$ cat src/rtl/mem_stage_wb.sv
// ---------------------------------------------------------------------------
// mem_stage_wb
// MEM stage of a 5-stage pipeline plus the MEM/WB pipeline register.
// Resolves the branch decision combinationally, performs word-aligned
// data-memory loads/stores, flags misaligned accesses (sticky), and keeps
// saturating load/store counters.
//
// Ports
//   clk, rst            : clock, asynchronous active-high reset
//   in_branch_target    : branch target from EX
//   in_zf               : ALU zero flag
//   in_alu_result       : ALU result / data-memory byte address
//   in_store_data       : store data
//   in_write_reg        : destination register number
//   in_branch, in_mem_read, in_mem_write, in_reg_write, in_mem_to_reg
//                       : EX/MEM control bits
//   pc_src, flush       : branch taken (combinational)
//   branch_target       : pass-through of in_branch_target
//   out_read_data, out_alu_result, out_write_reg, out_reg_write,
//   out_mem_to_reg      : MEM/WB registered fields
//   misalign_err        : sticky misaligned-access flag
//   load_count, store_count : saturating access counters
// ---------------------------------------------------------------------------
module mem_stage_wb #(
    parameter int unsigned DEPTH_WORDS = 64,
    parameter int unsigned CNT_W       = 16
) (
    input  logic             clk,
    input  logic             rst,
    input  logic [31:0]      in_branch_target,
    input  logic             in_zf,
    input  logic [31:0]      in_alu_result,
    input  logic [31:0]      in_store_data,
    input  logic [4:0]       in_write_reg,
    input  logic             in_branch,
    input  logic             in_mem_read,
    input  logic             in_mem_write,
    input  logic             in_reg_write,
    input  logic             in_mem_to_reg,
    output logic             pc_src,
    output logic [31:0]      branch_target,
    output logic             flush,
    output logic [31:0]      out_read_data,
    output logic [31:0]      out_alu_result,
    output logic [4:0]       out_write_reg,
    output logic             out_reg_write,
    output logic             out_mem_to_reg,
    output logic             misalign_err,
    output logic [CNT_W-1:0] load_count,
    output logic [CNT_W-1:0] store_count
);

    localparam int unsigned AW = $clog2(DEPTH_WORDS);

    logic [31:0]      r_mem [DEPTH_WORDS];
    logic [31:0]      r_read_data;
    logic [31:0]      r_alu_result;
    logic [4:0]       r_write_reg;
    logic             r_reg_write;
    logic             r_mem_to_reg;
    logic             r_misalign_err;
    logic [CNT_W-1:0] r_load_count;
    logic [CNT_W-1:0] r_store_count;

    logic [AW-1:0]    w_idx;
    logic             w_aligned;
    logic             w_misalign;
    logic             w_rd_ok;
    logic             w_wr_ok;

    // Upper address bits are dropped, so addresses wrap modulo 4*DEPTH_WORDS.
    assign w_idx      = in_alu_result[AW+1:2];
    assign w_aligned  = (in_alu_result[1:0] == 2'b00);
    assign w_misalign = !w_aligned && (in_mem_read || in_mem_write);
    assign w_rd_ok    = in_mem_read  && w_aligned;
    assign w_wr_ok    = in_mem_write && w_aligned;

    assign pc_src        = in_branch && in_zf;
    assign flush         = pc_src;
    assign branch_target = in_branch_target;

    // Data array is never reset; rst only blocks a write on the same edge.
    always_ff @(posedge clk) begin
        if (!rst && w_wr_ok) begin
            r_mem[w_idx] <= in_store_data;
        end
    end

    // Read data comes straight from the array, so a simultaneous write
    // leaves the captured value as the pre-write contents.
    always_ff @(posedge clk or posedge rst) begin
        if (rst) begin
            r_read_data    <= '0;
            r_alu_result   <= '0;
            r_write_reg    <= '0;
            r_reg_write    <= 1'b0;
            r_mem_to_reg   <= 1'b0;
            r_misalign_err <= 1'b0;
            r_load_count   <= '0;
            r_store_count  <= '0;
        end else begin
            r_read_data  <= w_rd_ok ? r_mem[w_idx] : '0;
            r_alu_result <= in_alu_result;
            r_write_reg  <= in_write_reg;
            r_reg_write  <= in_reg_write && !w_misalign;
            r_mem_to_reg <= in_mem_to_reg;
            if (w_misalign) begin
                r_misalign_err <= 1'b1;
            end
            if (w_rd_ok && (r_load_count != '1)) begin
                r_load_count <= r_load_count + 1'b1;
            end
            if (w_wr_ok && (r_store_count != '1)) begin
                r_store_count <= r_store_count + 1'b1;
            end
        end
    end

    assign out_read_data  = r_read_data;
    assign out_alu_result = r_alu_result;
    assign out_write_reg  = r_write_reg;
    assign out_reg_write  = r_reg_write;
    assign out_mem_to_reg = r_mem_to_reg;
    assign misalign_err   = r_misalign_err;
    assign load_count     = r_load_count;
    assign store_count    = r_store_count;

endmodule

$ cat config.mk
export PLATFORM = asap7
export DESIGN_NAME = mem_stage_wb
export DESIGN_NICKNAME = d
export VERILOG_FILES = /design/src/rtl/mem_stage_wb.sv
export SDC_FILE = /design/constraint.sdc
export NUM_CORES = 2
export LEC_CHECK = 0
export BUFFER_PORTS_ARGS = -buffer_cell BUFx3_ASAP7_75t_R
export CAP_MARGIN = 20
export CELL_PAD_IN_SITES_DETAIL_PLACEMENT = 0
export CELL_PAD_IN_SITES_GLOBAL_PLACEMENT = 1
export CORE_MARGIN = 1
export CORE_UTILIZATION = 30
export CORNER = BC
export DETAILED_ROUTE_END_ITERATION = 16
export PLACE_DENSITY_LB_ADDON = 0.1
export SLEW_MARGIN = 20
export SYNTH_ARGS = -nofsm -noshare
export SYNTH_HDL_FRONTEND = slang
export SYNTH_SLANG_ARGS = --single-unit
$ cat constraint.sdc
# times in ps, capacitances in fF
create_clock -name clk -period 1350 [get_ports clk]
set_input_delay 135 -clock clk [delete_from_list [all_inputs] [get_ports clk]]
set_output_delay 135 -clock clk [all_outputs]
set_load 3 [all_outputs]
# [Word level (Yosys, flattened, before mapping)]
# Memories as Yosys holds them, arrays and structs flattened.
# Index checks and enable logic that the tools add are counted.
[totals] out_inout_bits=138 memories=1 wordCells=29 input_bits=109 register_bits=104 ram_bits=2048
[memory_table] name="r_mem" depth=64 word_bits=32 read_ports=1 rd_clocked_by_memory_dff=0 wr=1 line_no="55" source="logic [31:0] r_mem [DEPTH_WORDS];"
[op_classes] eq_ne=2 n_addsub=2 mux=3 n_reduce_logical=13
[ops] operator="$add A16 B1 Y16 const B" n=2
[ops] operator="$mux W32" n=1
[ops] operator="$ne A16 B16 Y1 const B" n=2
[ops] operator="$logic_and A1 B1 Y1" n=8
[ops] operator="$logic_not A1 Y1" n=3
[ops] operator="$logic_not A2 Y1" n=1
[ops] operator="$mux W1" n=2
[ops] operator="$logic_or A1 B1 Y1" n=1

# [Depth between registers and ports, before layout]
[depth] ltp_word=5 mapped_depth=10 depth_no_buf=6

# [Least setup slack after synthesis]
# No wires, ideal clock.
[synth_path] kind="input port to flip-flop" startpoint="input port rst" endpoint="memory r_mem[5][10]" arrival_ps=540.1 setup_slack_ps=802.1 setup_ps=7.8 n_path_buf=4 stages=9 required_ps=1342.2 cell_sequence="INVx1 AND3x1 BUFx2 BUFx2 AND3x1 BUFx3 BUFx3 NOR2x1 AO21x1"
[synth_via] elab_chain_len=4
[synth_lines] item="start, declared" line_no="29" source="input logic rst,"
[synth_lines] item="$logic_not A1 Y1 (no source line)"
[synth_lines] item="$logic_and A1 B1 Y1" line_no="84" source="if (!rst && w_wr_ok) begin"
[synth_lines] item="$mux W1" line_no="84"
[synth_lines] item="$mux W1 (not written as such)" line_no="85" source="r_mem[w_idx] <= in_store_data;"
[synth_lines] item="end, declared" line_no="55"
# Every way passes these cells.

# [Worst setup path after layout]
[layout_path] startpoint="input port in_alu_result[2]" endpoint="memory r_mem[51][10]"
[layout_lines] item="start, declared" line_no="32" source="input logic [31:0] in_alu_result,"
# No word-level cell before the write port.

==> flow_metrics.env <==
export IMPL_synth_area_per_cell_um2=0.139
export IMPL_ys_async_sr_fraction_pct=4.83
export IMPL_fin_crit_sh_pct=44.6
export IMPL_synth_area_leaders="DFFHQNx1 (44%), AO21x1 (14%), NOR2x1 (13%)"
export IMPL_grt_overflow=0
export IMPL_drtIter0Drc=2035
export IMPL_die_h_um=69.3
export IMPL_critPathCaptureType="flop"
export IMPL_dp_hpwl_um=29700
export IMPL_io_pins=247
export IMPL_initial_core_util_pct=30.2
export IMPL_clk_latency_ps=104
export IMPL_cpMostUsedCell="BUFx3"
export IMPL_die_area_um2=4800
export IMPL_slew_violations=0
export IMPL_worstSetupStartpointType="primary input"
export IMPL_dp_cells=9933
export IMPL_yosys_warnings=1
export IMPL_post_drt_wl_per_cell_um=5.22
export IMPL_power_density_nw_per_um2=4090
export IMPL_hold_violations=0
export IMPL_vias_per_cell=9.52
export IMPL_syn_cell_area_um2=1360
export IMPL_yosys_area_share_xor_xnor_pct=0.260
export IMPL_synthSimpleGateAreaFrac_pct=18.7
export IMPL_nets=9451
export IMPL_regMostFlops="r_mem"
export IMPL_relSlewSlack_pct=6.75
export IMPL_clock_path_buffers=4
export IMPL_worstPathMaxFanout=44
export IMPL_drt_total_wl_um=53200
export IMPL_crit_path_max_incr_delay_ps=90
export IMPL_ys_flop_type="DFFHQNx1"
export IMPL_rsz0062_at_grt="no"
export IMPL_cts_resized=0
export IMPL_ys_seq_area_share_pct=46.9
export IMPL_largest_reg_flops=2048
export IMPL_cts_reportedPaths_clkPinSlew_ps=16
export IMPL_std_cell_rows=248
export IMPL_syn_to_final_growth_pct=4.12
export IMPL_worstPathArrival_ps=697
export IMPL_fmax_ghz=1.66
export IMPL_antennaDiodeCount=0
export IMPL_root_buffer="BUFx16f"
export IMPL_power_total_w=0.00579
export IMPL_drive_above_1_share_pct=16.6
export IMPL_synth_largest_area_cell="DFFHQNx1"
export IMPL_cp_required_ps=1445
export IMPL_cp_slowest_cell="AND3x2"
export IMPL_ys_ff_latch=2152
export IMPL_cts_sinks=2152
export IMPL_synth_top_area_share_pct=44.0
export IMPL_htree_num_levels=4
export IMPL_grt_max_degree=78
export IMPL_layoutNonFillerInstCount=10200
export IMPL_cts_buffers=135
export IMPL_grt_pass1_vias=78600
export IMPL_setup_viol=0
export IMPL_synth_comb_area_leader="compound AO/OA/AOI/OAI gates"
export IMPL_crit_chain="BUFx6f -> BUFx3 -> BUFx3 -> AND3x1 -> AND3x2 -> BUFx3 -> BUFx16f -> NOR2x1 -> AO21x1"
export IMPL_synthAdderAreaFrac_pct=0
export IMPL_core_area_um2=4500
export IMPL_ctsHoldBuffers=0
export IMPL_port_buffers=182
export IMPL_yosys_cell_types_count=46
export IMPL_cts_tree="done"
export IMPL_maxCapViolations=0
export IMPL_fin_area_um2=1410
export IMPL_whs_ps=28.1
export IMPL_synth_compound_area_share_pct=26.9
export IMPL_final_antenna_net_count=0
export IMPL_r2r_slack_ps=1097
export IMPL_grtUsageTotal_pct=12.7
export IMPL_routed_via_count=97000
export IMPL_status="finished, final reports clean"
export IMPL_grt_first_pass_wirelength_um=68300
export IMPL_post_route_min_period_ps=602
export IMPL_p_leak_nw=875
export IMPL_dr_pass1_iters=5
export IMPL_fin_setup_tns_ps=0
export IMPL_place_area_um2=1340
export IMPL_path_class="primary input to flop"
export IMPL_post_route_drc_count=0
export IMPL_gp_congestion=0.569
export IMPL_synth_cells=9780
export IMPL_vdd_drop_max_mv=1.49
export IMPL_clock_skew_ps=9.18
export IMPL_fill_cells=19600
export IMPL_post_cts_setup_buffer_count=0
export IMPL_chipWidth_um=69.3
export IMPL_hp_class="primary input to flop"
export IMPL_worstMarginPinSlew_ps=298
[path summary, 6_finish.rpt]
path / endpoint / start / cells after the start
max: r_mem[51][10] / in_alu_result[2] / 9
min: out_alu_result[21] / in_alu_result[21] / 1
max reg2reg: store_count[14] / store_count[1] / 6
min reg2reg: misalign_err / misalign_err / 1
max in group asynchronous: out_alu_result[4] / rst / 3
min in group asynchronous: store_count[3] / rst / 2
[area by class of cell]
cell class                 count  area (um2)  area share (%)
sequential                  2152         637            45.0
tap                          746        21.8            1.54
timing repair buffer         376        40.6            2.87
inverter                     316        14.0           0.989
tie                          104        4.55           0.322
clock buffer                 209        69.4            4.90
multi-input combinational   6257         624            44.1
clock inverter                27        3.08           0.218
[worst max-delay path, delay by kind of cell]
kind                   cells  cell delay [ps]
AOI/OAI and AO/OA          1               19
buffers and inverters      5              166
and+or+nand+nor            3              197
[Yosys cell counts (67+ instances only)]
cell / instances
OR4x1: 75
BUFx3: 299
NAND2x1: 110
OA33x2: 67
DFFASRHQNx1: 104
OR3x1: 228
DFFHQNx1: 2048
AND3x1: 89
AO21x1: 2226
OA31x2: 75
INVx1: 314
NOR2x1: 2072
OA211x2: 128
OAI22x1: 347
OA22x2: 212
BUFx2: 696
AND2x2: 182
[cell families (layout without fill, tap and decap cells)]
family          count (synthesis)  count (layout)
buf+inv                      1370             928
simple gates                 2868            2868
other cells                     1             104
flops                        2152            2152
compound gates               3367            3367
xor+xnor                       22              22
[cell usage in the layout, fill, tap and decap left out, drive strengths merged]
cell          n
AND2        184
AND3         89
AND4         48
AND5          4
AO21       2226
AO211         1
AO22         12
AO221        53
AO222        25
AO31         34
AO32          9
AO33          6
AOI21        61
AOI211        2
BUF         585
CKINVDC       2
DFFASRHQN   104
DFFHQN     2048
INV         341
NAND2       117
NAND3         5
NOR2       2074
NOR3          1
OA21         17
OA211       128
OA22        212
OA221         3
OA222        61
OA31         75
OA33         67
OAI21        28
OAI22       347
OR2          36
OR3         228
OR4          75
OR5           7
TIEHI       104
XNOR2        22
[power by group]
part | switching, W | leakage (nW) | total (W) | internal (W)
registers | 0.000100 | 271 | 0.00267 | 0.00257
logic | 0.000322 | 531 | 0.000630 | 0.000307
clock network | 0.000961 | 72.4 | 0.00249 | 0.00153
[layer usage]
metal	global-route usage, %	wire length [um]	up-vias
M1	-	-	32500
M2	30.6	22400	58100
M3	26.2	25500	5892
M4	3.38	4430	549
M7	0	2	-
M5	1.53	893	16
M6	0.00768	3	2
[through the flow]
step,worst slack [ps],util [%]
after floorplan,802,-
after global placement,692,29.6
after detailed placement,653,29.7
after CTS,781,31.3
after global routing,762,31.4
final,748,31.4
Power figures use the tool's default switching activity.
